This run uses the IHP SG13G2 PDK with a modified .lib file. The gates' delay, capacitance and power values were changed, so the results differ from those of the original IHP SG13G2. The other PDK files (.lef, .gds, wire RC) are unchanged.

$ cat src/rtl/bcd_pkg.sv
// bcd_pkg: shared BCD conversion defaults and FSM state type.
package bcd_pkg;

    localparam int unsigned NUM_DIGITS_DEF = 11;
    localparam int unsigned BIN_WIDTH_DEF  = 37;

    typedef enum logic [1:0] {
        ST_IDLE  = 2'd0,
        ST_SHIFT = 2'd1,
        ST_DONE  = 2'd2
    } bcd_state_t;

    // A packed BCD nibble is invalid above nine.
    function automatic logic nibble_invalid(input logic [3:0] nib);
        return nib > 4'd9;
    endfunction

endpackage

$ cat src/rtl/bcd_to_bin_seq_if.sv
// bcd_to_bin_seq_if: start/operand request and result bus of the BCD-to-binary converter.
interface bcd_to_bin_seq_if
    import bcd_pkg::*;
#(
    parameter int unsigned NUM_DIGITS = NUM_DIGITS_DEF,
    parameter int unsigned BIN_WIDTH  = BIN_WIDTH_DEF
);

    logic                    start;
    logic [4*NUM_DIGITS-1:0] bcd_in;
    logic                    busy;
    logic                    done;
    logic [BIN_WIDTH-1:0]    bin_out;
    logic                    err;

    modport master (
        output start, bcd_in,
        input  busy, done, bin_out, err
    );

    modport slave (
        input  start, bcd_in,
        output busy, done, bin_out, err
    );

endinterface

$ cat src/rtl/bcd_to_bin_seq_digit_sub3.sv
// bcd_digit_sub3: reverse double-dabble correction for one BCD nibble.
module bcd_digit_sub3 (
    input  logic [3:0] i_nib,
    output logic [3:0] o_nib_c
);

    assign o_nib_c = (i_nib >= 4'd8) ? (i_nib - 4'd3) : i_nib;

endmodule

$ cat src/rtl/bcd_to_bin_seq.sv
// bcd_to_bin_seq: sequential packed-BCD to binary converter (reverse double-dabble).
// Optional macro BCD2BIN_DIGIT_CHECK_EN rejects inputs containing a nibble above nine.
module bcd_to_bin_seq
    import bcd_pkg::*;
#(
    parameter int unsigned NUM_DIGITS = NUM_DIGITS_DEF,
    parameter int unsigned BIN_WIDTH  = BIN_WIDTH_DEF
) (
    input  logic            Clk,
    input  logic            Reset_n,
    bcd_to_bin_seq_if.slave bus
);

    localparam int unsigned BCD_W  = 4 * NUM_DIGITS;
    localparam int unsigned WORK_W = BCD_W + BIN_WIDTH;
    localparam int unsigned CNT_W  = $clog2(BIN_WIDTH + 1);
    localparam logic [CNT_W-1:0] CNT_LAST = CNT_W'(BIN_WIDTH - 1);

    bcd_state_t           r_state, w_state_nxt;
    logic [WORK_W-1:0]    r_work, w_work_nxt, w_work_shr, w_work_corr;
    logic [BCD_W-1:0]     w_bcd_corr;
    logic [CNT_W-1:0]     r_cnt, w_cnt_nxt;
    logic                 r_inv, w_inv_nxt, w_bcd_inv;
    logic                 r_busy, w_busy_nxt;
    logic                 r_done, w_done_nxt;
    logic                 r_err, w_err_nxt;
    logic [BIN_WIDTH-1:0] r_bin, w_bin_nxt;

    // One shift step: shift right, then correct every BCD nibble.
    assign w_work_shr = r_work >> 1;

    for (genvar g = 0; g < NUM_DIGITS; g++) begin : g_digit
        bcd_digit_sub3 u_sub3 (
            .i_nib   (w_work_shr[BIN_WIDTH + 4*g +: 4]),
            .o_nib_c (w_bcd_corr[4*g +: 4])
        );
    end

    assign w_work_corr = {w_bcd_corr, w_work_shr[BIN_WIDTH-1:0]};

`ifdef BCD2BIN_DIGIT_CHECK_EN
    always_comb begin
        w_bcd_inv = 1'b0;
        for (int i = 0; i < int'(NUM_DIGITS); i++) begin
            if (nibble_invalid(bus.bcd_in[4*i +: 4])) w_bcd_inv = 1'b1;
        end
    end
`else
    assign w_bcd_inv = 1'b0;
`endif

    // Outputs are registered from the current state, so they trail it by one edge.
    always_comb begin
        w_state_nxt = r_state;
        w_work_nxt  = r_work;
        w_cnt_nxt   = r_cnt;
        w_inv_nxt   = r_inv;
        w_busy_nxt  = (r_state != ST_IDLE);
        w_done_nxt  = 1'b0;
        w_err_nxt   = r_err;
        w_bin_nxt   = r_bin;

        case (r_state)
            ST_IDLE: begin
                if (bus.start) begin
                    w_work_nxt  = {bus.bcd_in, {BIN_WIDTH{1'b0}}};
                    w_cnt_nxt   = '0;
                    w_inv_nxt   = w_bcd_inv;
                    w_state_nxt = w_bcd_inv ? ST_DONE : ST_SHIFT;
                end
            end
            ST_SHIFT: begin
                w_work_nxt = w_work_corr;
                w_cnt_nxt  = r_cnt + CNT_W'(1);
                if (r_cnt == CNT_LAST) w_state_nxt = ST_DONE;
            end
            ST_DONE: begin
                w_done_nxt  = 1'b1;
                w_err_nxt   = r_inv;
                w_bin_nxt   = r_inv ? '0 : r_work[BIN_WIDTH-1:0];
                w_state_nxt = ST_IDLE;
            end
            default: w_state_nxt = ST_IDLE;
        endcase
    end

    always_ff @(posedge Clk) begin
        if (!Reset_n) begin
            r_state <= ST_IDLE;
            r_work  <= '0;
            r_cnt   <= '0;
            r_inv   <= 1'b0;
            r_busy  <= 1'b0;
            r_done  <= 1'b0;
            r_err   <= 1'b0;
            r_bin   <= '0;
        end else begin
            r_state <= w_state_nxt;
            r_work  <= w_work_nxt;
            r_cnt   <= w_cnt_nxt;
            r_inv   <= w_inv_nxt;
            r_busy  <= w_busy_nxt;
            r_done  <= w_done_nxt;
            r_err   <= w_err_nxt;
            r_bin   <= w_bin_nxt;
        end
    end

    assign bus.busy    = r_busy;
    assign bus.done    = r_done;
    assign bus.err     = r_err;
    assign bus.bin_out = r_bin;

endmodule

$ cat src/flat_wrapper.sv
// flat-port wrapper written by rule: the top's interface ports become plain ports
module bcd_to_bin_seq_flat import bcd_pkg::*;
#(
    parameter int unsigned NUM_DIGITS = NUM_DIGITS_DEF,
    parameter int unsigned BIN_WIDTH  = BIN_WIDTH_DEF
)
  (Clk, Reset_n, bus_start, bus_bcd_in, bus_busy, bus_done, bus_bin_out, bus_err);
  bcd_to_bin_seq_if #(.NUM_DIGITS(NUM_DIGITS), .BIN_WIDTH(BIN_WIDTH)) bus_i ();
  input  logic Clk;
  input  logic Reset_n;
  input wire logic [$bits(bus_i.start)-1:0] bus_start;
  input wire logic [$bits(bus_i.bcd_in)-1:0] bus_bcd_in;
  output wire logic [$bits(bus_i.busy)-1:0] bus_busy;
  output wire logic [$bits(bus_i.done)-1:0] bus_done;
  output wire logic [$bits(bus_i.bin_out)-1:0] bus_bin_out;
  output wire logic [$bits(bus_i.err)-1:0] bus_err;
  assign bus_i.start = bus_start;
  assign bus_i.bcd_in = bus_bcd_in;
  assign bus_busy = bus_i.busy;
  assign bus_done = bus_i.done;
  assign bus_bin_out = bus_i.bin_out;
  assign bus_err = bus_i.err;
  bcd_to_bin_seq #(.NUM_DIGITS(NUM_DIGITS), .BIN_WIDTH(BIN_WIDTH)) u_core (.Clk(Clk), .Reset_n(Reset_n), .bus(bus_i));
endmodule
$ cat config.mk
export PLATFORM = ihp-sg13g2
export DESIGN_NAME = bcd_to_bin_seq_flat
export DESIGN_NICKNAME = d
export VERILOG_FILES = /design/src/rtl/bcd_pkg.sv /design/src/rtl/bcd_to_bin_seq_if.sv /design/src/rtl/bcd_to_bin_seq_digit_sub3.sv /design/src/rtl/bcd_to_bin_seq.sv /design/src/flat_wrapper.sv
export SDC_FILE = /design/constraint.sdc
export NUM_CORES = 1
export LEC_CHECK = 0
export ABC_AREA = 1
export ABC_CLOCK_PERIOD_IN_PS = 800
export BUFFER_PORTS_ARGS = -buffer_cell sg13g2_buf_2
export CAP_MARGIN = 30
export CORE_AREA = 20 20 219 222
export CTS_CLUSTER_DIAMETER = 150
export DETAILED_ROUTE_END_ITERATION = 16
export DIE_AREA = 0 0 239 242
export HOLD_SLACK_MARGIN = 0.03
export LIB_FILES = /design/modified/sg13g2_stdcell_typ_1p20V_25C.lib
export PLACE_DENSITY = 0.48
export SYNTH_ARGS = -nofsm -noshare
export SYNTH_HDL_FRONTEND = slang
export SYNTH_SLANG_ARGS = --single-unit
$ cat constraint.sdc
create_clock -name Clk -period 0.8 [get_ports Clk]
set_input_delay 0.04 -clock Clk [delete_from_list [all_inputs] [get_ports Clk]]
set_output_delay 0.04 -clock Clk [all_outputs]
set_load 0.01 [all_outputs]
$ cat ihp-sg13g2_excerpts/config.mk
# From ihp-sg13g2/config.mk (excerpt)
# A value set with ?= is a default, which the design's own settings replace.
export DONT_USE_CELLS += \
sg13g2_lgcp_1 \
sg13g2_sighold \
sg13g2_slgcp_1 \
sg13g2_dfrbp_2
export IO_PLACER_V ?= Metal2
export IO_PLACER_H ?= Metal3
export CORE_MARGIN ?= 17.5
export PLACE_DENSITY ?= 0.65
export MIN_ROUTING_LAYER    ?= Metal2
export MAX_ROUTING_LAYER    ?= Metal5
$ cat ihp-sg13g2_excerpts/tech.lef
# From ihp-sg13g2/lef/sg13g2_tech.lef (excerpt)
LAYER Metal2
  TYPE ROUTING ;
  DIRECTION VERTICAL ;
  PITCH 0.48 ;
  WIDTH 0.20 ;
END Metal2
LAYER Metal3
  TYPE ROUTING ;
  DIRECTION HORIZONTAL ;
  PITCH 0.42 ;
  WIDTH 0.20 ;
END Metal3
LAYER Metal4
  TYPE ROUTING ;
  DIRECTION VERTICAL ;
  PITCH 0.48 ;
  WIDTH 0.20 ;
END Metal4
LAYER Metal5
  TYPE ROUTING ;
  DIRECTION HORIZONTAL ;
  PITCH 0.42 ;
  WIDTH 0.20 ;
END Metal5
# From ihp-sg13g2/lef/sg13g2_stdcell.lef (excerpt)
SITE CoreSite
  CLASS CORE ;
  SIZE 0.48 BY 3.78 ;
END CoreSite
$ cat ihp-sg13g2_excerpts/setRC.tcl
# From ihp-sg13g2/setRC.tcl (excerpt)
# Resistance in kohm and capacitance in pF, per um of wire. Final timing uses extracted values instead.
set_layer_rc -layer Metal2 -resistance 2.53519E-03 -capacitance 1.69121E-04
set_layer_rc -layer Metal3 -resistance 1.54329E-03 -capacitance 1.82832E-04
set_layer_rc -layer Metal4 -resistance 6.31424E-04 -capacitance 1.66454E-04
set_layer_rc -layer Metal5 -resistance 6.84051E-04 -capacitance 8.57431E-05
set_wire_rc -signal -resistance 2.07259E-03 -capacitance 1.73072E-04
set_wire_rc -clock -resistance 2.48603E-03 -capacitance 1.44812E-04
$ cat ihp-sg13g2_excerpts/modified/cells.lib
/* modified .lib (not the original values) */
/* Excerpt of the modified library that the flow read. Cells: for some kinds of gate, the type with
   the most total area after synthesis (run 1). Some cells of the worst setup path after synthesis
   (run 1) are included. Some of that path's arcs have their delay table, with only the index points
   near the path's slews and loads. The other tables are samples, cut to their first index points.
   Other cells, attributes and tables are omitted. */
/* /design/modified/sg13g2_stdcell_typ_1p20V_25C.lib (modified) */
library (sg13g2_stdcell_typ_1p20V_25C) {
  delay_model : table_lookup;
  capacitive_load_unit (1,pf);
  leakage_power_unit : "1pW";
  time_unit : "1ns";
  voltage_unit : "1V";
  input_threshold_pct_fall : 50;
  input_threshold_pct_rise : 50;
  nom_voltage : 1.2;
  output_threshold_pct_fall : 50;
  output_threshold_pct_rise : 50;
  slew_lower_threshold_pct_fall : 20;
  slew_lower_threshold_pct_rise : 20;
  slew_upper_threshold_pct_fall : 80;
  slew_upper_threshold_pct_rise : 80;
  power_lut_template (POWER_7x7ds1) {
    variable_1 : input_transition_time;
    variable_2 : total_output_net_capacitance;
  }
  lu_table_template (TIMING_DELAY_7x7ds1) {
    variable_1 : input_net_transition;
    variable_2 : total_output_net_capacitance;
  }
  power_lut_template (passive_POWER_7x1ds1) {
    variable_1 : input_transition_time;
  }
  cell (sg13g2_a21oi_1) {
    area : 9.072;
    cell_leakage_power : 107.608;
    pin (Y) {
      direction : "output";
      function : "!((A1*A2)+B1)";
      timing () {
        related_pin : "A1";
        timing_sense : negative_unate;
        timing_type : combinational;
        cell_rise (TIMING_DELAY_7x7ds1) {
          index_1 ("0.0186, 0.0966");
          index_2 ("0.001, 0.0234, 0.039");
          values ( \
            "0.032368, 0.123305, 0.185428", \
            "0.050127, 0.145702, 0.208117" \
          );
        }
      }
    }
    pin (A1) {
      direction : "input";
      capacitance : 0.00400851;
    }
    pin (A2) {
      direction : "input";
      capacitance : 0.00405582;
    }
    pin (B1) {
      direction : "input";
      capacitance : 0.00382813;
    }
  }
  cell (sg13g2_buf_8) {
    area : 23.5872;
    cell_leakage_power : 429.468;
    pin (X) {
      direction : "output";
      function : "A";
      timing () {
        related_pin : "A";
        timing_sense : positive_unate;
        timing_type : combinational;
        cell_rise (TIMING_DELAY_7x7ds1) {
          index_1 ("0.0186, 0.0966, 0.174");
          index_2 ("0.001, 0.1872");
          values ( \
            "0.0474898, 0.109404", \
            "0.0796267, 0.142541", \
            "0.100535, 0.165118" \
          );
        }
        cell_fall (TIMING_DELAY_7x7ds1) {
          index_1 ("0.0186, 0.0966");
          index_2 ("0.001, 0.1872, 0.312");
          values ( \
            "0.0535847, 0.109296, 0.139657", \
            "0.0851683, 0.141908, 0.17232" \
          );
        }
      }
    }
    pin (A) {
      direction : "input";
      capacitance : 0.00976499;
    }
  }
  cell (sg13g2_dfrbpq_1) {
    area : 48.9888;
    cell_leakage_power : 347.151;
    pin (Q) {
      direction : "output";
      function : "IQ";
      timing () {
        related_pin : "CLK";
        timing_sense : non_unate;
        timing_type : rising_edge;
        cell_rise (TIMING_DELAY_7x7ds1) {
          index_1 ("0.0186, 0.0966, 0.174");
          index_2 ("0.001, 0.0234");
          values ( \
            "0.0812822, 0.115209", \
            "0.100819, 0.135045", \
            "0.114167, 0.14833" \
          );
        }
      }
    }
    pin (CLK) {
      direction : "input";
      capacitance : 0.00357289;
      internal_power () {
        rise_power (passive_POWER_7x1ds1) {
          index_1 ("0.0186, 0.0966, 0.174");
          values ( \
            "0.0180063, 0.0173766, 0.0174196" \
          );
        }
      }
    }
    pin (D) {
      direction : "input";
      capacitance : 0.00183131;
    }
    pin (RESET_B) {
      direction : "input";
      capacitance : 0.00656179;
    }
    ff (IQ,IQN) {
      clear : "RESET_B'";
      clocked_on : "CLK";
      next_state : "D";
    }
  }
  cell (sg13g2_inv_1) {
    area : 5.4432;
    cell_leakage_power : 66.1534;
    pin (Y) {
      direction : "output";
      function : "!(A)";
      timing () {
        related_pin : "A";
        timing_sense : negative_unate;
        timing_type : combinational;
        cell_rise (TIMING_DELAY_7x7ds1) {
          index_1 ("0.0186, 0.0966, 0.174");
          index_2 ("0.001, 0.0234, 0.039");
          values ( \
            "0.0191252, 0.0789541, 0.119167", \
            "0.0370451, 0.118462, 0.160278", \
            "0.0459971, 0.149758, 0.19645" \
          );
        }
      }
    }
    pin (A) {
      direction : "input";
      capacitance : 0.00338359;
    }
  }
  cell (sg13g2_nand2_1) {
    area : 7.2576;
    cell_leakage_power : 42.2477;
    pin (Y) {
      direction : "output";
      function : "!(A*B)";
      timing () {
        related_pin : "A";
        timing_sense : negative_unate;
        timing_type : combinational;
        cell_rise (TIMING_DELAY_7x7ds1) {
          index_1 ("0.0186, 0.0966, 0.174");
          index_2 ("0.001, 0.0234, 0.039");
          values ( \
            "0.0115862, 0.0442988, 0.066349", \
            "0.0222899, 0.0660516, 0.0888884", \
            "0.0276314, 0.0832871, 0.108851" \
          );
        }
      }
    }
    pin (A) {
      direction : "input";
      capacitance : 0.00305909;
    }
    pin (B) {
      direction : "input";
      capacitance : 0.00315681;
    }
  }
  cell (sg13g2_nor2_1) {
    area : 7.2576;
    cell_leakage_power : 42.291;
    pin (Y) {
      direction : "output";
      function : "!(A+B)";
      timing () {
        related_pin : "B";
        timing_sense : negative_unate;
        timing_type : combinational;
        cell_fall (TIMING_DELAY_7x7ds1) {
          index_1 ("0.0186, 0.0966");
          index_2 ("0.001, 0.0234");
          values ( \
            "0.0118469, 0.0398199", \
            "0.0233261, 0.0646817" \
          );
        }
      }
      internal_power () {
        related_pin : "B";
        rise_power (POWER_7x7ds1) {
          index_1 ("0.0186, 0.0966");
          index_2 ("0.001, 0.0234");
          values ( \
            "0.00311319, 0.00369548", \
            "0.00299693, 0.00334247" \
          );
        }
      }
    }
    pin (A) {
      direction : "input";
      capacitance : 0.00319271;
    }
    pin (B) {
      direction : "input";
      capacitance : 0.00306501;
    }
  }
  cell (sg13g2_o21ai_1) {
    area : 9.072;
    cell_leakage_power : 83.5824;
    pin (Y) {
      direction : "output";
      function : "!((A1+A2)*B1)";
      timing () {
        related_pin : "A1";
        timing_sense : negative_unate;
        timing_type : combinational;
        cell_rise (TIMING_DELAY_7x7ds1) {
          index_1 ("0.0186, 0.0966");
          index_2 ("0.001, 0.0234");
          values ( \
            "0.0407733, 0.136412", \
            "0.0581625, 0.15618" \
          );
        }
      }
      internal_power () {
        related_pin : "B1";
        rise_power (POWER_7x7ds1) {
          index_1 ("0.0186, 0.0966");
          index_2 ("0.001, 0.0234, 0.039");
          values ( \
            "0.00177792, 0.00231708, 0.00230907", \
            "0.00161691, 0.00206929, 0.0021102" \
          );
        }
      }
    }
    pin (A1) {
      direction : "input";
      capacitance : 0.00360756;
    }
    pin (A2) {
      direction : "input";
      capacitance : 0.00357444;
    }
    pin (B1) {
      direction : "input";
      capacitance : 0.0034343;
    }
  }
  cell (sg13g2_or2_1) {
    area : 9.072;
    cell_leakage_power : 85.0223;
    pin (X) {
      direction : "output";
      function : "(A+B)";
      timing () {
        related_pin : "A";
        timing_sense : positive_unate;
        timing_type : combinational;
        cell_rise (TIMING_DELAY_7x7ds1) {
          index_1 ("0.0186, 0.0966");
          index_2 ("0.001, 0.0234");
          values ( \
            "0.0383294, 0.0831919", \
            "0.0636007, 0.108819" \
          );
        }
      }
    }
    pin (A) {
      direction : "input";
      capacitance : 0.00274031;
    }
    pin (B) {
      direction : "input";
      capacitance : 0.0025498;
    }
  }
  cell (sg13g2_tiehi) {
    area : 7.2576;
    cell_leakage_power : 31.3557;
    pin (L_HI) {
      direction : "output";
      function : "1";
    }
  }
  cell (sg13g2_xnor2_1) {
    area : 14.5152;
    cell_leakage_power : 112.965;
    pin (Y) {
      direction : "output";
      function : "!(A^B)";
      timing () {
        related_pin : "A";
        timing_sense : non_unate;
        timing_type : combinational;
        cell_rise (TIMING_DELAY_7x7ds1) {
          index_1 ("0.0186, 0.0966");
          index_2 ("0.001, 0.0234");
          values ( \
            "0.0299179, 0.102528", \
            "0.0450658, 0.120221" \
          );
        }
      }
    }
    pin (A) {
      direction : "input";
      capacitance : 0.00567801;
    }
    pin (B) {
      direction : "input";
      capacitance : 0.00513919;
    }
  }
}
(results with the modified .lib)
### Word level (Yosys, flattened, before mapping)

Cells that the tools add are included.

* $add $sub $neg: 12
* muxes and demuxes: 19
* reductions and logical operators: 5
* $lt $le $gt $ge: 11
* equality and inequality tests: 5

Operators by type and width (count)
* 81-bit case mux with 2 select lines: 1
* 81-bit two-way mux: 1
* 4-bit two-way mux: 11
* 4-bit >= comparator, second input constant: 10
* 4-bit by 2-bit subtractor with 4-bit output, second input constant: 10
* 6-bit case mux with 2 select lines: 1
* 6-bit by 1-bit adder with 6-bit output, second input constant: 1
* 6-bit == test, second input constant: 1
* 6-bit two-way mux: 1
* 3-bit by 4-bit >= comparator with 1-bit output, second input constant: 1
* 2-bit two-way mux: 2
* 2-bit case mux with 2 select lines: 1
* 2-bit AND reduction: 2
* 2-bit nonzero test: 2
* 3-bit by 2-bit subtractor with 4-bit output, second input constant: 1
* 2-bit by 1-bit == test with 1-bit output, second input constant: 1
* 2-bit == test, second input constant: 1
* 2-bit logical NOT: 1
* 2-bit by 1-bit inequality test with 1-bit output, second input constant: 1
* 2-bit inequality test, second input constant: 1
* 1-bit two-way mux: 1

* input bits: 47
* logic and storage cells: 58
* output and inout bits: 40
* register bits: 128

### Longest topological paths before layout

Gate-level depths: netlist (run 1).

* word-level depth: 3
* depth in mapped cells: 10
* mapped depth without buffers: 8

### Cells and area by module

A second synthesis (run 1) with hierarchy kept.

* cells, all modules: 811
* area total of the unflattened synthesis: 12337.9 µm²

By module, submodules not included
* bcd_to_bin_seq: cells each 679, area an instance 11040.6 µm², instances 1
* bcd_digit_sub3: cells each 12, area an instance 117.9 µm², instances 11

### Least setup slack after synthesis (run 1)

No wires, ideal clock.

* path kind: register to register
* start point: register u_core.r_state[0]
* end point: register u_core.r_work[73]
* stages on the path, launching flop included: 9
* setup time: 0.063 ns
* path slack: 0.241 ns
* buffers on the path: 4
* arrival: 0.496 ns
* required time: 0.737 ns
* path through: dfrbpq_1 > buf_8 > nand2_2 > buf_8 > nand2_1 > buf_8 > buf_4 > nor2_1 > nor3_1

* cells in the longest elaborated chain, start to end: 3

Ends and longest elaborated chain
* from (decl): RTL line bcd_to_bin_seq.sv:19 `bcd_state_t r_state, w_state_nxt;`
* from (signal assigned): RTL line bcd_to_bin_seq.sv:98 `r_state <= w_state_nxt;`
* 2-bit by 1-bit == test with 1-bit output / 2-bit logical NOT (equally long branches): RTL line bcd_to_bin_seq.sv:63 `case (r_state)`
* 2-bit nonzero test (no source line) / 2-bit inequality test (equally long branches)
* 2-bit AND reduction (no source line)
* to (signal assigned): RTL line bcd_to_bin_seq.sv:99 `r_work <= w_work_nxt;`
* to (decl): RTL line bcd_to_bin_seq.sv:20 `logic [WORK_W-1:0] r_work, w_work_nxt, w_work_shr, w_work_corr;`

Parallel ways exist; a longest one is shown, timed or not.
A chain may end at the register's enable or synchronous reset.

### Worst setup path in the final report (run 1)

* start point: input port bus_start
* end point: register u_core.r_work[71]

* cells in the longest elaborated chain, start to end: 2

Ends and longest elaborated chain
* from (decl): RTL line flat_wrapper.sv:11 `input wire logic [$bits(bus_i.start)-1:0] bus_start;`
* 2-bit inequality test (no source line)
* 2-bit AND reduction (no source line)

Every way passes these cells.

### The excerpt's cells in the synthesized netlist (run 1)

Cells by type
* dfrbpq_1: count 128, area of all instances 6270.6 µm²
* nor2_1: count 120, area of all instances 870.9 µm²
* o21ai_1: count 86, area of all instances 780.2 µm²
* nand2_1: count 86, area of all instances 624.2 µm²
* a21oi_1: count 60, area of all instances 544.3 µm²
* inv_1: count 62, area of all instances 337.5 µm²
* buf_8: count 10, area of all instances 235.9 µm²
* xnor2_1: count 7, area of all instances 101.6 µm²
* or2_1: count 6, area of all instances 54.4 µm²
* tiehi: count 1, area of all instances 7.3 µm²
* other types (18): count 183, area of all instances 1825.7 µm²
* all cells: count 749, area of all instances 11652.5 µm²

### Worst setup path after synthesis (run 1), arc by arc

No wires, ideal clock.

* path kind: register to register
* clock arrival at the launching flip-flop: 0.0000 ns

Arcs
* dfrbpq_1: pins CLK->Q, edge in and out rise->rise, slew at the input 0.0000 ns, fanout 1, load capacitance 0.0099 pF, arc delay 0.0901 ns
* buf_8: pins A->X, edge in and out rise->rise, slew at the input 0.0267 ns, fanout 7, load capacitance 0.0509 pF, arc delay 0.0675 ns
* nand2_2: pins B->Y, edge in and out rise->fall, slew at the input 0.0330 ns, fanout 1, load capacitance 0.0096 pF, arc delay 0.0291 ns
* buf_8: pins A->X, edge in and out fall->fall, slew at the input 0.0235 ns, fanout 10, load capacitance 0.0296 pF, arc delay 0.0642 ns
* nand2_1: pins A->Y, edge in and out fall->rise, slew at the input 0.0228 ns, fanout 1, load capacitance 0.0099 pF, arc delay 0.0254 ns
* buf_8: pins A->X, edge in and out rise->rise, slew at the input 0.0286 ns, fanout 6, load capacitance 0.0421 pF, arc delay 0.0653 ns
* buf_4: pins A->X, edge in and out rise->rise, slew at the input 0.0294 ns, fanout 10, load capacitance 0.0378 pF, arc delay 0.0908 ns
* nor2_1: pins B->Y, edge in and out rise->fall, slew at the input 0.0463 ns, fanout 1, load capacitance 0.0032 pF, arc delay 0.0191 ns
* nor3_1: pins A->Y, edge in and out fall->rise, slew at the input 0.0147 ns, fanout 1, load capacitance 0.0018 pF, arc delay 0.0447 ns

* arrival: 0.4962 ns
* required time: 0.7373 ns
* path slack: 0.2411 ns

(results with the modified .lib)
==> impl_metrics.env, run 1 <==
export IMPL_gr_usage_all_layers=0.0555
export IMPL_p_comb_frac=0.053
export IMPL_dr_wl_metal4_um=119
export IMPL_maximum_number_of_pins_on_one_net_before_global_route_repair=17
export IMPL_power_internal_mw=23.0
export IMPL_status="finished with violations"
export IMPL_antenna_violating_nets_post_route=0
export IMPL_route_layer_metal2_wl_um=12600
export IMPL_die_w_um=239
export IMPL_ir_worst_vdd_mv=64.7
export IMPL_cp_max_stage_delay_ns=0.32
export IMPL_final_setup_viol_count=0
export IMPL_yosys_top_cells_area="sg13g2_dfrbpq_1 (54%), sg13g2_nor2_1 (7.5%), sg13g2_o21ai_1 (6.7%), sg13g2_nand2_1 (5.4%), sg13g2_a21oi_1 (4.7%)"
export IMPL_layout_cells_non_filler=1098
export IMPL_area_growth_syn_to_fin_pct=36.0
export IMPL_grt_first_pass_wirelength_um=37300
export IMPL_number_of_clock_sinks=128
export IMPL_die_area_mm2=0.0578
export IMPL_synth_warning_count=1
export IMPL_synth_area_leader_cell="sg13g2_dfrbpq_1"
export IMPL_min_delay_path_depth=2
export IMPL_yosysUniqueCellTypes=28
export IMPL_rsz0062_at_grt="false"
export IMPL_worst_path_most_repeated_cell="sg13g2_nor2b_1"
export IMPL_fp_row_count=52
export IMPL_finalHoldWorstSlack_ns=0.158
export IMPL_synthFlopType="sg13g2_dfrbpq_1"
export IMPL_initial_utilization=0.298
export IMPL_core_area_mm2=0.0391
export IMPL_tritoncts_num_buffers=49
export IMPL_clk_root_buffer_cell="sg13g2_buf_8"
export IMPL_crit_type="in2reg"
export IMPL_total_power_divided_by_cell_area_mw_per_mm2=1670
export IMPL_hold_crit_class="reg2reg"
export IMPL_drtPass1Iterations=4
export IMPL_nNetsFinal=1147
export IMPL_drt_iter0_markers=152
export IMPL_cts_buffer_depth=3
export IMPL_antennaDiodeCount=0
export IMPL_drt_drc_violations_left=0
export IMPL_post_drt_via_cell_ratio=4.96
export IMPL_die_height_um=242
export IMPL_syn_cell_area_mm2=0.0117
export IMPL_htree_num_levels=5
export IMPL_fanout_violations=1
export IMPL_global_route_usage_metal2=0.132
export IMPL_dpl_wire_length_um=18000
export IMPL_part_of_the_power_in_registers=0.554
export IMPL_final_util=0.406
export IMPL_ff2ff_path_depth=7
export IMPL_final_period_utilization=0.915
export IMPL_report_final_hold_viol_count=0
export IMPL_netSwitchingPower_mw=3.49
export IMPL_grt_pass1_vias=5906
export IMPL_power_switching_fraction=0.132
export IMPL_power_clock_fraction=0.392
export IMPL_worst_skew_pair_late_latency_ns=0.32
export IMPL_clkTransAtPathRegs_ns=0.02
export IMPL_groute_layer_metal4_usage=0
export IMPL_post_place_cells=998
export IMPL_cp_arrival_ns=0.99
export IMPL_path_delay_family="buffers and inverters"
export IMPL_report_final_slew_viol_count=0
export IMPL_share_of_cells_above_drive_strength_1=0.157
export IMPL_busiest_layer="Metal2"
export IMPL_period_minus_slack_ns=0.732
export IMPL_grt_util_metal3=0.0942
export IMPL_critical_path_max_fanout=6
export IMPL_timing_critical_path_to_type="register"
export IMPL_numPortBuffers=85
export IMPL_max_cap_violations=0
export IMPL_post_synth_top_area_fraction=0.538
export IMPL_timing_critical_path_required_ns=1.06
export IMPL_ys_ff_latch=128
export IMPL_number_of_antenna_violations_at_the_first_check_in_global_routing=0
export IMPL_worst_slew_pin_slew_ns=0.168
export IMPL_worstSetupPathDepth=9
export IMPL_timing_critical_path_buf_inv=3
export IMPL_vias=5447
export IMPL_syn_mean_instance_area_um2=15.6
export IMPL_timing_critical_path_from_type="input pin"
export IMPL_slowest_stage="sg13g2_dlygate4sd3_1"
export IMPL_synthesized_netlist_cell_count=749
export IMPL_final_area_mm2=0.0159
export IMPL_maxClockFrequency_mhz=1370
export IMPL_pin_count=87
export IMPL_finClkSkew_ns=0.00726
export IMPL_finalWeightedCongestion=0.494
export IMPL_power_static_leakage_nw=851
export IMPL_grt_overflow_total=0
export IMPL_setup_tns_ns=0
export IMPL_dr_wl_metal3_um=10700
export IMPL_route_final_wire_length_um=23500
export IMPL_critical_path_cell_chain="dlygate4sd3_1 -> buf_2 -> nor2b_2 -> nand2_1 -> dlygate4sd3_1 -> nand2_1 -> nor2b_1 -> nor2b_1 -> nor2b_1"
export IMPL_n_tap_cell=0
export IMPL_avgRoutedWirePerCell_um=21.4
export IMPL_synth_yosys_seq_area_share=0.538
export IMPL_placement_cell_area_mm2=0.0135
export IMPL_most_common_layout_cells="sg13g2_dfrbpq_1 (128), sg13g2_tiehi (128), sg13g2_nor2_1 (120), sg13g2_buf_2 (101)"
export IMPL_violated_checks="fanout limit"
export IMPL_timing_slew_headroom=0.933
export IMPL_clock_tree_from_tritoncts="built"
power groups by stage:
stage	combinational (mW)	clock, mW	sequential (mW)
floorplan	0.946	0	14.7
global placement	1.22	0	14.8
detailed placement	1.22	0	14.8
CTS	1.42	10.5	14.7
global route	1.56	10.9	14.7
finish	1.41	10.4	14.7
final timing paths:
check        slack [ns]               from           endpoint
max                0.07          bus_start  u_core.r_work[71]
min                0.16    u_core.r_cnt[2]    u_core.r_cnt[2]
max reg2reg        0.08  u_core.r_state[1]  u_core.r_work[71]
min reg2reg        0.16    u_core.r_cnt[2]    u_core.r_cnt[2]
tightest hold or removal path, delay by kind of cell, from the launching register on:
family / cells / cell delay [ns]
DFF: 1 / 0.09
and+or+nand+nor: 1 / 0.02
AOI/OAI and AO/OA: 1 / 0.03
through the flow:
| step | worst slack (ns) | power [mW] |
|---|---|---|
| 3_3_place_gp | 0.0983 | 16.0 |
| 3_5_place_dp | 0.0840 | 16.0 |
| 2_1_floorplan | 0.241 | 15.7 |
| 5_1_grt | 0.0130 | 27.1 |
| 4_1_cts | 0.0660 | 26.6 |
| 6_report | 0.0679 | 26.5 |
logic make-up after synthesis:
logic type / after synthesis / synth area share
other: 2 / 0.00125
XOR/XNOR: 10 / 0.0125
AND/OR/NAND/NOR: 310 / 0.211
AO/OA/AOI/OAI: 184 / 0.149
flip-flops: 128 / 0.538
buffers and inverters: 115 / 0.0878
repair_timing:
| item | in CTS | in global routing |
|---|---|---|
| hold buffers | 51 | 0 |
| gates resized for setup | 0 | 0 |
| setup buffers | 0 | 0 |
| endpoints found under the hold margin | 69 | 0 |
registers in the layout, indices dropped and copies added (netlist names):
name and cells:
u_core.r_state 2, u_core.r_cnt 6, u_core.bus.bin_out 37, u_core.bus.done 1
u_core.bus.busy 1, u_core.r_work 81
metal layers:
layer | share of wire | vias up
Metal5 | 0 | -
Metal3 | 0.46 | 29
Metal1 | - | 3127
Metal4 | 0.0051 | 0
Metal2 | 0.54 | 2291
Yosys cell counts (2+ instances only):
cell / number
sg13g2_nand4_1: 2
sg13g2_dfrbpq_1: 128
sg13g2_xnor2_1: 7
sg13g2_nor2b_1: 43
sg13g2_buf_4: 14
sg13g2_xor2_1: 3
sg13g2_nand2_1: 86
sg13g2_nor2_1: 120
sg13g2_a21oi_1: 60
sg13g2_o21ai_1: 86
sg13g2_buf_1: 13
sg13g2_nor3_1: 26
sg13g2_nand2b_1: 4
sg13g2_buf_8: 10
sg13g2_nand3_1: 17
sg13g2_or2_1: 6
sg13g2_a22oi_1: 38
sg13g2_nor2_2: 2
sg13g2_buf_2: 14
sg13g2_inv_1: 62
layout make-up:
class                           count  area (µm²)
Sequential cell                   128        6270
Timing Repair Buffer              224        2430
Multi-Input combinational cell    504        4350
Clock buffer                       49        1500
Tie cell                          129         936
Fill cell                        2490       23200
Inverter                           64         363
Note: power is estimated with default switching activity, not from simulation.
==> run 2: changes to the inputs <==
--- a/config.mk
+++ b/config.mk
@@ -5,7 +5,6 @@
 export SDC_FILE = /design/constraint.sdc
 export NUM_CORES = 1
 export LEC_CHECK = 0
-export ABC_AREA = 1
 export ABC_CLOCK_PERIOD_IN_PS = 800
 export BUFFER_PORTS_ARGS = -buffer_cell sg13g2_buf_2
 export CAP_MARGIN = 30
(results with the modified .lib)
==> impl_metrics.env, run 2 <==
export IMPL_antenna_violating_nets_post_route=0
export IMPL_grt_pass1_vias=6010
export IMPL_synth_warning_count=1
export IMPL_largest_reg_flops=81
export IMPL_syn_mean_instance_area_um2=16.2
export IMPL_rsz0062_at_grt="false"
export IMPL_synth_yosys_seq_area_share=0.534
export IMPL_period_minus_slack_ns=0.698
export IMPL_total_power_divided_by_cell_area_mw_per_mm2=1670
export IMPL_n_tap_cell=0
export IMPL_max_cap_violations=0
export IMPL_fp_row_count=52
export IMPL_synthesized_netlist_cell_count=725
export IMPL_cp_arrival_ns=0.95
export IMPL_route_final_wire_length_um=24100
export IMPL_synth_simple_gate_area_frac=0.155
export IMPL_timing_critical_path_required_ns=1.06
export IMPL_cts_post_setup_buffers_inserted=0
export IMPL_numPortBuffers=85
export IMPL_drt_iter0_markers=218
export IMPL_die_height_um=242
export IMPL_drt_drc_violations_left=0
export IMPL_share_of_cells_above_drive_strength_1=0.167
export IMPL_most_common_layout_cells="sg13g2_dfrbpq_1 (128), sg13g2_tiehi (128), sg13g2_o21ai_1 (125), sg13g2_buf_2 (112), sg13g2_nand2_1 (101)"
export IMPL_avgRoutedWirePerCell_um=22.6
export IMPL_gr_usage_all_layers=0.0569
export IMPL_ys_ff_latch=128
export IMPL_synthMuxAreaShare=0.0124
export IMPL_violated_checks="fanout limit"
export IMPL_top_register="u_core.r_work"
export IMPL_antennaDiodeCount=0
export IMPL_setup_tns_ns=0
export IMPL_power_static_leakage_nw=858
export IMPL_yosysUniqueCellTypes=34
export IMPL_fanout_violations=1
export IMPL_die_w_um=239
export IMPL_worst_skew_pair_late_latency_ns=0.32
export IMPL_crit_type="reg2reg"
export IMPL_hold_crit_class="reg2reg"
export IMPL_netlist_top_cells_count="sg13g2_dfrbpq_1 (128), sg13g2_o21ai_1 (125), sg13g2_nand2_1 (101)"
export IMPL_timing_critical_path_to_type="register"
export IMPL_report_final_hold_viol_count=0
export IMPL_syn_cell_area_mm2=0.0117
export IMPL_dpl_wire_length_um=18200
export IMPL_maximum_number_of_pins_on_one_net_before_global_route_repair=17
export IMPL_clk_root_buffer_cell="sg13g2_buf_8"
export IMPL_synth_compound_gate_area_share=0.180
export IMPL_clkTransAtPathRegs_ns=0.02
export IMPL_tritoncts_num_buffers=49
export IMPL_ir_worst_vdd_mv=17.4
export IMPL_critical_path_max_fanout=8
export IMPL_grt_first_pass_wirelength_um=38500
export IMPL_die_area_mm2=0.0578
export IMPL_post_synth_top_area_fraction=0.534
export IMPL_setup_reg_to_reg_worst_slack_ns=0.10
export IMPL_finClkSkew_ns=0.00636
export IMPL_htree_num_levels=5
export IMPL_synth_area_leader_cell="sg13g2_dfrbpq_1"
export IMPL_final_util=0.406
export IMPL_nNetsFinal=1115
export IMPL_synth_comb_area_leader="compound AO/OA/AOI/OAI gates"
export IMPL_maxClockFrequency_mhz=1430
export IMPL_final_setup_viol_count=0
export IMPL_status="finished with violations"
export IMPL_yosys_cell_count_top_type="sg13g2_dfrbpq_1"
export IMPL_worst_slew_pin_slew_ns=0.189
export IMPL_post_drt_via_cell_ratio=5.16
export IMPL_pin_count=87
export IMPL_core_area_mm2=0.0391
export IMPL_number_of_antenna_violations_at_the_first_check_in_global_routing=0
export IMPL_final_period_utilization=0.872
export IMPL_area_growth_syn_to_fin_pct=34.9
export IMPL_initial_utilization=0.301
export IMPL_timing_critical_path_from_type="register"
export IMPL_vias=5502
export IMPL_finalWeightedCongestion=0.502
export IMPL_yosys_top_cells_area="sg13g2_dfrbpq_1 (53%), sg13g2_o21ai_1 (9.7%), sg13g2_nand2_1 (6.2%), sg13g2_a21oi_1 (5.8%), sg13g2_nor2_1 (2.7%)"
export IMPL_synthXorXnorAreaFrac=0.0309
export IMPL_report_final_slew_viol_count=0
export IMPL_synthFlopType="sg13g2_dfrbpq_1"
export IMPL_grt_overflow_total=0
export IMPL_clock_tree_from_tritoncts="built"
export IMPL_cts_buffer_depth=3
export IMPL_drtPass1Iterations=4
export IMPL_number_of_clock_sinks=128
export IMPL_timing_slew_headroom=0.925
run 2: cell count changes in the layout (fill, tap and decap cells not counted), moves of 8 or more:
cell / before / now
sg13g2_a21o_1: 0 / 8
sg13g2_a21oi_1: 60 / 75
sg13g2_a22oi_1: 38 / 14
sg13g2_buf_2: 101 / 112
sg13g2_inv_1: 62 / 52
sg13g2_mux2_1: 0 / 8
sg13g2_nand2_1: 86 / 101
sg13g2_nand3_1: 17 / 29
sg13g2_nor2_1: 120 / 43
sg13g2_nor2b_1: 43 / 6
sg13g2_nor3_1: 26 / 13
sg13g2_o21ai_1: 86 / 125
sg13g2_xnor2_1: 7 / 16
run 2: path summary, 6_finish.rpt:
| kind | startpoint | to | cells past startpoint |
|---|---|---|---|
| min reg2reg | u_core.r_work[0] | u_core.r_work[0] | 2 |
| max reg2reg | u_core.r_state[1] | u_core.bus.bin_out[4] | 5 |
| min | u_core.r_work[0] | u_core.r_work[0] | 2 |
| max | u_core.r_state[1] | u_core.bus.bin_out[4] | 5 |
run 2: cell type report:
cell class                      count  area (µm²)
Timing Repair Buffer              222        2390
Fill cell                        2470       23200
Sequential cell                   128        6270
Tie cell                          129         936
Inverter                           54         301
Clock buffer                       49        1500
Multi-Input combinational cell    484        4440
run 2: cell families (layout without fill, tap and decap cells):
family,Yosys count,count (layout)
other,2,129
and+or+nand+nor,226,226
DFF,128,128
AOI/OAI and AO/OA,225,225
xor gates and xnor gates,25,25
buffers and inverters,111,325
muxes,8,8
run 2: metrics by stage:
stage	area [µm²]	power, mW	setup WS [ns]	hold WS [ns]	cells
2_1_floorplan	12700	15.6	0.152	0.105	852
3_3_place_gp	13600	16.0	0.104	0.142	971
3_5_place_dp	13600	16.0	0.0824	0.145	971
4_1_cts	15800	26.6	0.0863	0.140	1066
5_1_grt	15800	27.1	0.0177	0.141	1066
6_report	15800	26.5	0.102	0.145	1066
run 2: repair_timing:
action	in CTS	in global routing
hold buffers	46	0
endpoints found under the hold margin	46	0
resized for setup	0	0
run 2: critical path, stage by stage (launching register included):
cell and delay [ns]:
sg13g2_dfrbpq_1 0.13, sg13g2_inv_4 0.06, sg13g2_buf_1 0.14, sg13g2_buf_1 0.19, sg13g2_o21ai_1 0.07, sg13g2_a21oi_1 0.05
run 2: routing by layer:
layer   track usage  up-vias  wire, µm
Metal1            -     3073         -
Metal2        0.138     2405     13000
Metal3       0.0948       24     11000
Metal4            0        0       118
Metal5            0        -         0
run 2: power by group:
group	internal, mW	switching (mW)
Sequential	14.6	0.145
Combinational	0.724	0.646
Clock	7.70	2.74
Total	23.0	3.54
